--- config.mk ---
export PLATFORM = ihp-sg13g2
export DESIGN_NAME = weight_buffer_ctrl
export DESIGN_NICKNAME = d
export VERILOG_FILES = /design/src/rtl/weight_buffer_ctrl.sv
export SDC_FILE = /design/constraint.sdc
export NUM_CORES = 1
export LEC_CHECK = 0
export ABC_CLOCK_PERIOD_IN_PS = 1820
export CAP_MARGIN = 30
export CORE_ASPECT_RATIO = 0.6
export CORE_MARGIN = 22
export CORE_UTILIZATION = 40
export CTS_BUF_LIST = sg13g2_buf_2
export DETAILED_ROUTE_END_ITERATION = 12
export DONT_BUFFER_PORTS = 1
export PLACE_DENSITY = 0.6
export SLEW_MARGIN = 20
export SYNTH_ARGS = -nofsm -noshare
export SYNTH_HDL_FRONTEND = slang
export SYNTH_SLANG_ARGS = --single-unit
--- constraint.sdc ---
create_clock -name clk -period 1.82 [get_ports clk]
set_clock_uncertainty 0.1 [all_clocks]
set_input_delay 0.364 -clock clk [delete_from_list [all_inputs] [get_ports clk]]
set_output_delay 0.364 -clock clk [all_outputs]
set_load 0.1 [all_outputs]
--- src/rtl/weight_buffer_ctrl.sv ---
// Weight buffer sequencer: runs one load/wait/stream/compute/free pass per filter,
// generates the weight memory byte address and watches for stalled loads.
module weight_buffer_ctrl #(
    parameter int unsigned ADDR_W  = 32,
    parameter int unsigned CNT_W   = 8,
    parameter int unsigned TIMEOUT = 1024,
    parameter int unsigned MODE_W  = 2
) (
    input  logic              clk,
    input  logic              rst_n,
    input  logic              layer_start,
    input  logic [MODE_W-1:0] mode_in,
    input  logic [CNT_W-1:0]  num_filters,
    input  logic [ADDR_W-1:0] base_addr,
    input  logic              pe_ready,
    input  logic              pe_compute_done,
    input  logic              wb_mem_req,
    input  logic              mem_data_valid,
    input  logic              wb_ready,
    input  logic              wb_finish,
    output logic [MODE_W-1:0] wb_mode,
    output logic              wb_start_load,
    output logic              wb_output_filter,
    output logic              wb_free,
    output logic [ADDR_W-1:0] mem_addr,
    output logic [CNT_W-1:0]  filter_idx,
    output logic              busy,
    output logic              layer_done,
    output logic              load_timeout
);

    localparam int unsigned WD_W = $clog2(TIMEOUT + 1);
    localparam logic [MODE_W-1:0] MODE1 = '0;

    typedef enum logic [2:0] {
        IDLE, LOAD, WAIT_PE, STREAM, COMPUTE, FREE, DONE
    } state_e;

    state_e            state_q, state_d;
    logic [CNT_W-1:0]  nf_q, nf_d;
    logic [MODE_W-1:0] mode_q, mode_d;
    logic [ADDR_W-1:0] addr_q, addr_d;
    logic [CNT_W-1:0]  idx_q, idx_d;
    logic [WD_W-1:0]   wd_q, wd_d;
    logic              to_q, to_d;
    logic              start_load_q, start_load_d;
    logic              out_filter_q, out_filter_d;
    logic              free_q, free_d;
    logic              busy_q, busy_d;
    logic              done_q, done_d;
    logic              zero_done;

    always_comb begin
        state_d   = state_q;
        nf_d      = nf_q;
        mode_d    = mode_q;
        addr_d    = addr_q;
        idx_d     = idx_q;
        wd_d      = '0;
        to_d      = to_q;
        zero_done = 1'b0;
        case (state_q)
            IDLE: begin
                if (layer_start) begin
                    to_d = 1'b0;
                    if (num_filters != '0) begin
                        nf_d    = num_filters;
                        mode_d  = mode_in;
                        addr_d  = base_addr;
                        idx_d   = '0;
                        state_d = LOAD;
                    end else begin
                        zero_done = 1'b1;
                    end
                end
            end
            LOAD: begin
                if (wb_mem_req && mem_data_valid) addr_d = addr_q + ADDR_W'(8);
                // watchdog saturates at TIMEOUT so the flag is raised exactly once per pass
                wd_d = (wd_q != WD_W'(TIMEOUT)) ? wd_q + WD_W'(1) : wd_q;
                if (wd_q == WD_W'(TIMEOUT - 1)) to_d = 1'b1;
                if (wb_ready) state_d = WAIT_PE;
            end
            WAIT_PE: if (pe_ready)        state_d = STREAM;
            STREAM:  if (wb_finish)       state_d = COMPUTE;
            COMPUTE: if (pe_compute_done) state_d = FREE;
            FREE: begin
                if (idx_q == nf_q - CNT_W'(1)) begin
                    state_d = DONE;
                end else begin
                    idx_d   = idx_q + CNT_W'(1);
                    state_d = LOAD;
                end
            end
            DONE:    state_d = IDLE;
            default: state_d = IDLE;
        endcase

        // outputs are decoded from the next state so they line up with state_q
        start_load_d = (state_d == LOAD) || (state_d == WAIT_PE) ||
                       (state_d == STREAM) || (state_d == COMPUTE);
        out_filter_d = (state_d == STREAM);
        free_d       = (state_d == FREE);
        busy_d       = (state_d != IDLE);
        done_d       = (state_d == DONE) || zero_done;
    end

    always_ff @(posedge clk or negedge rst_n) begin
        if (!rst_n) begin
            state_q      <= IDLE;
            nf_q         <= '0;
            mode_q       <= MODE1;
            addr_q       <= '0;
            idx_q        <= '0;
            wd_q         <= '0;
            to_q         <= 1'b0;
            start_load_q <= 1'b0;
            out_filter_q <= 1'b0;
            free_q       <= 1'b0;
            busy_q       <= 1'b0;
            done_q       <= 1'b0;
        end else begin
            state_q      <= state_d;
            nf_q         <= nf_d;
            mode_q       <= mode_d;
            addr_q       <= addr_d;
            idx_q        <= idx_d;
            wd_q         <= wd_d;
            to_q         <= to_d;
            start_load_q <= start_load_d;
            out_filter_q <= out_filter_d;
            free_q       <= free_d;
            busy_q       <= busy_d;
            done_q       <= done_d;
        end
    end

    assign wb_mode          = mode_q;
    assign wb_start_load    = start_load_q;
    assign wb_output_filter = out_filter_q;
    assign wb_free          = free_q;
    assign mem_addr         = addr_q;
    assign filter_idx       = idx_q;
    assign busy             = busy_q;
    assign layer_done       = done_q;
    assign load_timeout     = to_q;

endmodule

; After elaboration in Yosys (flattened, before gate mapping)
; Cells that the tools add are included.
[totals]
latch_bits = 0
word_cells = 74
memories = 0
ff_bits = 70
romBits = 0
out_inout_bits = 48
mem_bits_rw = 0
[classes]
bitwise_logic = 0
n_shift = 0
mul = 0
n_reduce_logical = 14
addsub = 4
n_div = 0
mux = 24
eq_ne = 20
n_lt_le_gt_ge = 0
[op_table]
columns = operator, n
row1 = $mux W32, 3
row2 = $pmux W32 S2, 1
row3 = $add A32 B4 Y32 const B, 1
row4 = $mux W8, 3
row5 = $mux W11, 2
row6 = $mux W3, 7
row7 = $pmux W3 S6, 1
row8 = $pmux W8 S2, 1
row9 = $eq A3 B3 Y1 const B, 5
row10 = $eq A3 B2 Y1 const B, 4
row11 = $ne A2 B2 Y1 const B, 6
row12 = $add A11 B1 Y11 const B, 1
row13 = $eq A11 B10 Y1 const B, 1
row14 = $ne A11 B11 Y1 const B, 1
row15 = $add A8 B1 Y8 const B, 1
row16 = $eq A8 B8 Y1, 1
row17 = $reduce_and A4 Y1, 2
row18 = $reduce_bool A8 Y1, 1
row19 = $sub A8 B1 Y8 const B, 1
row20 = $eq A3 B1 Y1 const B, 2
row21 = $reduce_and A3 Y1, 2
row22 = $mux W1, 5
row23 = $logic_or A1 B1 Y1, 4
row24 = $reduce_bool A2 Y1, 2
row25 = other kinds (4), 4

; Depth between registers and ports, before layout
; Gate-level depths: netlist of run 1.
[depth]
depth_word = 8
ltp_mapped = 11

; Worst setup path after synthesis of run 1
; Ideal clock, no wire load.
[synth_path]
path_kind = register to register
from = register idx_q[7], in the netlist filter_idx[7]
to = register start_load_q, in the netlist wb_start_load
synth_period_minus_slack_ns = 1.787
t_required_ns = 1.597
stages_incl_launch_ff = 8
slack_ns = 0.033
setup_time_ns = 0.123
t_arrival_ns = 1.565
path_cell_list = dfrbpq_1 xnor2_1 mux2_2 mux2_2 nor4_2 buf_8 a21o_1 a21oi_2
[synth_between]
elab_chain_cells = 7
word_cells_on_any_way = 10
[synth_lines]
columns = element, line
row1 = from (decl), 43  ; logic [CNT_W-1:0] idx_q, idx_d;
row2 = from (signal assigned), 127  ; idx_q <= idx_d;
row3 = $eq A8 B8 Y1 *, 88  ; if (idx_q == nf_q - CNT_W'(1)) begin
row4 = $mux W3 *, 88
row5 = $pmux W3 S6 *, 62  ; case (state_q)
row6 = $eq A3 B1 Y1 / $eq A3 B2 Y1 (equally long branches), 100  ; start_load_d = (state_d == LOAD) || (state_d == WAIT_PE) ||
row7 = $logic_or A1 B1 Y1 (2 in series), 100
row8 = $logic_or A1 B1 Y1 *, 101  ; (state_d == STREAM) || (state_d == COMPUTE);
row9 = named net start_load_d, 46  ; logic start_load_q, start_load_d;
row10 = to (signal assigned), 130  ; start_load_q <= start_load_d;
row11 = to (decl), 46
; The timed path passes the listed nets; every way through them passes the cells marked *.
; A chain may end at the register's enable or synchronous reset.

; Worst setup path in the final report of run 1
[layout_path]
from = register nf_q[1]
to = register idx_q[7], in the netlist filter_idx[7]
[layout_between]
elab_chain_cells = 4
[layout_lines]
columns = element, line
row1 = from (decl), 40  ; logic [CNT_W-1:0] nf_q, nf_d;
row2 = from (signal assigned), 124  ; nf_q <= nf_d;
row3 = $sub A8 B1 Y8, 88
row4 = $eq A8 B8 Y1, 88
row5 = $ne A2 B2 Y1 (no source line), --
row6 = $reduce_and A4 Y1 (no source line), --
; Every way passes these cells.

==> qor.csv, run 1 <==
metric,value,unit
status,"finished, violations left",
failing checks,max-fanout violations,
CP Data Arrival Time,1.87,ns
number of vias in the routed layout,3550,
Avg Synthesized Cell Area,15.9,um^2
row cnt,27,
sw frac,45.1,%
Final Hold Fails,0,
Setup Viol. Count Final,0,
Initial Util,41.3,%
IO Pins,99,
worst setup margin,0.0828,ns
crit end category,flip-flop,
"Seq/Total Area, Yosys",46.5,%
hold_ws,0.0218,ns
pre-CTS setup slack,0.111,ns
Netlist cell types,35,
critical path peak fanout,7,
clock slew at reported path FFs,0.07,ns
pins over their fanout limit,1,
Register-to-Register Path Depth,7,
Yosys reg bits,70,
Crit path buffers/inverters,1,
overall die width,219,um
max-slew violation count,0,
Vias per Instance,6.54,
startpoint types,flip-flop,
first-pass GRT wire length,24.2,mm
total CTS buffers,17,
n_diodes,0,
worst r2r dst,filter_idx[7],
Synth top cells by count,"70 x dfrbpq_1, 65 x o21ai_1, 37 x a21oi_1",
core area,17800,um^2
Max-Cap Viols,0,
Worst Tran Pin Value,0.537,ns
"slowest stage cell, crit path",or4_1,
r2r startpoint,nf_q[1],
Comb pwr share,43.8,%
clock power share,8.3,%
# Taps,0,
most numerous cell in the Yosys netlist,dfrbpq_1,
ys flop type,dfrbpq_1,
initial antenna violation count,0,
vias in the first global route,3578,
final antenna-violating net count,0,
Crit path max-delay family,simple AND/OR/NAND/NOR gates,
number of I/O port buffers,0,
period utilization,95.5,%
Synth Instances,465,
# DRC,0,
Post-Place Cell Area,7510,um^2
Min-Delay Path Class,input port to asynchronous set/reset pin,
Final Cell Area,7930,um^2
Post-CTS Setup Inserts,0,
area share of the largest cell type after synthesis,46.5,%
LEAKAGE,0.653,uW
PD cells,873,nW/um^2
Max H-tree Level,4,
Reg power frac,47.9,%
post-DP HPWL,12.7,mm
pin count of the biggest net entering global routing,71,
Psw,3120,uW
CP Class,flip-flop to flip-flop,
most frequent CP cell,nor3_1,
unrepaired setup endpoints after global routing,no,
crit-path max cell delay,0.26,ns
CTS root buffer,buf_2,
1st-iter DRT viols,192,
Slew headroom,78.6,%
flop2flop setup slack,0.08,ns
utilization after layout,44.5,%
number of warnings issued by yosys,1,
Fill cells,1082,
clock latency on the worst-skew pair,0.34,ns
Period minus WS final,1.74,ns
Initial DRT Pass Iterations,5,
Int Power,3800,uW
library cell with the largest summed area after synthesis,dfrbpq_1,
WL final,16.3,mm
Worst Path Required,1.95,ns
largest cells by area after synthesis,"dfrbpq_1 47%, o21ai_1 8.0%, a21oi_1 4.6%",
TritonCTS Sinks,70,
Peak VDD IR,8.73,mV
CTS tree,built,
post-layout net count,586,
Fmax,576,MHz
GRT Total Usage,6.68,%
grt total ovfl,0,
WL/cell,30.0,um
Post-Syn Area,7370,um^2
GP Congestion,0.549,
Clock Tree Buf Depth,2,
Post-Syn Nets,516,
setup_tns,0,ns
fraction of layout cells with a size suffix above 1,7.92,%
Die Y,149,um
area delta synth->final,7.58,%
crit path cell chain,or4_1 -> nor3_1 -> mux2_2 -> nor4_2 -> buf_2 -> nor3_1 -> mux2_1,
die area,32700,um^2
per-stage QoR:
step	instances	power [uW]
floorplan	465	5840
global placement	503	6320
detailed placement	503	6370
CTS	533	6940
global route	543	7280
finish	543	6920
state kept, by name, indices dropped and copies added, names as in the netlist:
register / count
wb_output_filter: 1
busy: 1
mem_addr: 32
filter_idx: 8
wb_free: 1
wb_mode: 2
nf_q: 8
layer_done: 1
wd_q: 11
wb_start_load: 1
load_timeout: 1
state_q: 3
area by class of cell:
type                    count  area (um^2)  share of cell area, %
flip-flops and latches     70         3430                   43.2
multi-input cells         331         3350                   42.3
repair buffers             86          782                   9.86
inverters                  29          158                   1.99
clock buffers              17          154                   1.94
clock inverters            10         54.4                  0.686
how the worst max path moves through the flow:
stage               depth (start not counted)  slack [ns]      startpoint       endpoint
floorplan                                   7        0.03   filter_idx[7]  wb_start_load
global placement                            8        0.16  num_filters[6]   mem_addr[24]
detailed placement                          7        0.11         nf_q[0]  filter_idx[7]
CTS                                         7        0.09         nf_q[1]  filter_idx[7]
global route                                7        0.02         nf_q[1]  filter_idx[7]
finish                                      7        0.08         nf_q[1]  filter_idx[7]
cell families (layout without fill, tap and decap cells):
| group | Yosys count | in the layout | synth area share [%] |
|---|---|---|---|
| buffers and inverters | 64 | 142 | 8.00 |
| xor gates and xnor gates | 14 | 14 | 2.76 |
| AOI/OAI and AO/OA | 131 | 131 | 17.3 |
| and+or+nand+nor | 173 | 173 | 22.1 |
| muxes | 13 | 13 | 3.27 |
| DFF | 70 | 70 | 46.5 |
layout by cell type (no fill, tap or decap):
| cell type | count |
|---|---|
| nand4_1 | 9 |
| xor2_1 | 7 |
| buf_1 | 62 |
| nor4_2 | 3 |
| a21oi_1 | 37 |
| a21oi_2 | 3 |
| nand2_1 | 31 |
| nand3b_1 | 3 |
| a21o_1 | 10 |
| buf_8 | 1 |
| o21ai_1 | 65 |
| nor2_2 | 1 |
| and3_1 | 8 |
| nor3_1 | 8 |
| nor4_1 | 9 |
| and2_1 | 8 |
| dfrbpq_1 | 70 |
| a22oi_1 | 14 |
| xnor2_1 | 7 |
| nand3_1 | 23 |
| buf_4 | 1 |
| mux2_1 | 10 |
| or3_1 | 1 |
| buf_2 | 26 |
| nand2b_1 | 20 |
| a221oi_1 | 2 |
| or2_1 | 4 |
| or3_2 | 5 |
| or4_1 | 2 |
| and4_1 | 3 |
| mux2_2 | 3 |
| dlygate4sd3_1 | 13 |
| nor2_1 | 29 |
| nor2b_1 | 6 |
| inv_1 | 39 |
worst register-to-register path: cells and delay by family (launching register included):
family	cells	stage delay, ns
simple gates	4	0.73
flops	1	0.25
buf+inv	1	0.19
mux	2	0.36
power by group through the flow:
stage | Clock [uW] | Sequential (uW) | Combinational [uW]
5_1_grt | 651 | 3360 | 3270
4_1_cts | 589 | 3320 | 3020
3_5_place_dp | 0 | 3360 | 3020
2_1_floorplan | 0 | 4390 | 1450
3_3_place_gp | 0 | 3350 | 2970
6_report | 572 | 3320 | 3030
per-layer routing:
layer | routed length [um] | global-route usage [%] | vias up
Metal4 | 327 | 0 | 0
Metal3 | 7950 | 12.0 | 86
Metal5 | 0 | 0 | -
Metal2 | 8010 | 15.1 | 1644
Metal1 | - | - | 1820
timing repair:
action                    4_1_cts  5_1_grt
hold endpoints to repair        3       10
hold buffers                    3       10
resized for setup               0        0
Note: power is estimated with default switching activity, not from simulation.
==> inputs of run 2 (changes only) <==
- BUFFER_PORTS_ARGS: not set -> -buffer_cell sg13g2_buf_2
- DONT_BUFFER_PORTS: 1 -> not set
- PLACE_DENSITY: 0.6 -> 0.66
==> qor.csv, run 2 (synthesis gave the netlist of run 1 again) <==
metric,value,unit,change
status,"finished, violations left",,unchanged
failing checks,max-fanout violations,,unchanged
Max-Cap Viols,0,,unchanged
vias in the first global route,3829,,was 3578
Worst Path Required,1.94,ns,was 1.95 ns
Register-to-Register Path Depth,7,,unchanged
Fmax,598,MHz,was 576 MHz
max-slew violation count,0,,unchanged
pre-CTS setup slack,0.104,ns,was 0.111 ns
GRT Total Usage,6.95,%,was 6.68%
LEAKAGE,0.618,uW,was 0.653 uW
Worst Tran Pin Value,0.315,ns,was 0.537 ns
overall die width,219,um,unchanged
clock slew at reported path FFs,0.06,ns,was 0.07 ns
CTS Hold Bufs,0,,was 3
TritonCTS Sinks,70,,unchanged
Metal2 WL,8.71,mm,was 8.01 mm
CP Data Arrival Time,1.79,ns,was 1.87 ns
Initial Util,41.3,%,unchanged
1st-iter DRT viols,233,,was 192
grt total ovfl,0,,unchanged
Clock Tree Buf Depth,2,,unchanged
number of I/O port buffers,98,,was 0
post-layout net count,652,,was 586
# DRC,0,,unchanged
Period minus WS final,1.67,ns,was 1.74 ns
Initial DRT Pass Iterations,4,,was 5
# resized after CTS,0,,unchanged
IO Pins,99,,unchanged
pin count of the biggest net entering global routing,17,,was 71
# Taps,0,,unchanged
hold path start,base_addr[2],,
r2r startpoint,nf_q[1],,unchanged
clock latency on the worst-skew pair,0.34,ns,about the same
total CTS buffers,17,,unchanged
fraction of layout cells with a size suffix above 1,23.0,%,was 7.92%
hold-critical path depth,3,,
area delta synth->final,14.9,%,was 7.58%
flop2flop setup slack,0.15,ns,was 0.08 ns
most frequent cells in the layout,"123 x buf_2, 70 x dfrbpq_1, 65 x o21ai_1, 44 x buf_1, 39 x inv_1",,"was 70 x dfrbpq_1, 65 x o21ai_1, 62 x buf_1, 39 x inv_1, 37 x a21oi_1"
crit end category,flip-flop,,unchanged
WL final,16.8,mm,was 16.3 mm
Final Hold Fails,0,,unchanged
number of vias in the routed layout,3749,,was 3550
Vias per Instance,6.16,,was 6.54
final antenna-violating net count,0,,unchanged
critical path peak fanout,8,,was 7
n_diodes,0,,unchanged
setup_tns,0,ns,unchanged
worst setup margin,0.147,ns,was 0.0828 ns
Slew headroom,87.5,%,was 78.6%
initial antenna violation count,0,,unchanged
unrepaired setup endpoints after global routing,no,,unchanged
multi-input logic area,3350,um^2,unchanged
Setup crit start,nf_q[1],,unchanged
die area,32700,um^2,unchanged
row cnt,27,,unchanged
CP Class,flip-flop to flip-flop,,unchanged
WL/cell,27.6,um,was 30.0 um
CTS root buffer,buf_2,,unchanged
Peak VDD IR,8.77,mV,was 8.73 mV
CTS tree,built,,unchanged
"commonest non-fill, non-tap cell in the layout",buf_2,,was dfrbpq_1
first-pass GRT wire length,25.8,mm,was 24.2 mm
GP Congestion,0.550,,was 0.549
max FFs per register,32,,unchanged
Die Y,149,um,unchanged
post-DP HPWL,13.5,mm,was 12.7 mm
core area,17800,um^2,unchanged
DR WL Metal4,358,um,was 327 um
Fill cells,1097,,was 1082
PD cells,839,nW/um^2,was 873 nW/um^2
Metal3 WL,7.75,mm,was 7.95 mm
Min-Delay Path Class,input port to flip-flop,,was input port to asynchronous set/reset pin
Setup Viol. Count Final,0,,unchanged
period utilization,91.9,%,was 95.5%
highest metal used,Metal5,,was Metal4
Max H-tree Level,4,,unchanged
startpoint types,flip-flop,,unchanged
Register Area,3430,um^2,unchanged
Post-CTS Setup Inserts,0,,unchanged
pins over their fanout limit,1,,unchanged
run 2: layout make-up:
| cell class | count | share of cell area, % |
|---|---|---|
| repair buffers | 152 | 15.6 |
| flip-flops and latches | 70 | 40.5 |
| clock buffers | 17 | 1.82 |
| clock inverters | 10 | 0.643 |
| inverters | 29 | 1.86 |
| multi-input cells | 331 | 39.6 |
run 2: per-stage QoR:
stage	utilization [%]	cell area [um^2]	power (uW)	hold slack [ns]	instances
after detailed placement	46.3	8260	6570	0.195	582
after CTS	47.5	8470	7140	0.0637	609
final	47.5	8470	7100	0.0968	609
after floorplan	-	7370	5840	0.207	465
after global routing	47.5	8470	7470	0.0220	609
after global placement	46.3	8260	6490	0.187	582
run 2: where the power goes:
part / total [uW] / internal [uW] / switching [uW]
registers: 3150 / 2790 / 356
logic: 3390 / 930 / 2460
clock network: 564 / 198 / 365
total: 7100 / 3920 / 3180
run 2: critical path: stages, from the launching register on:
cell and delay [ns]:
dfrbpq_1 0.26, or4_1 0.25, nor3_1 0.12, mux2_2 0.21, nor4_2 0.17, buf_1 0.21
nor3_1 0.09, mux2_1 0.14
run 2: final timing paths:
check	end
setup / recovery	filter_idx[7]
hold / removal	mem_addr[2]
setup reg to reg	filter_idx[7]
hold reg to reg	mem_addr[1]
max in group asynchronous	mem_addr[26]
min in group asynchronous	mem_addr[31]
run 2: layer usage:
metal | up-vias | GRT usage, %
Metal1 | 1952 | -
Metal2 | 1714 | 16.7
Metal3 | 81 | 11.7
Metal4 | 2 | 0
Metal5 | - | 0
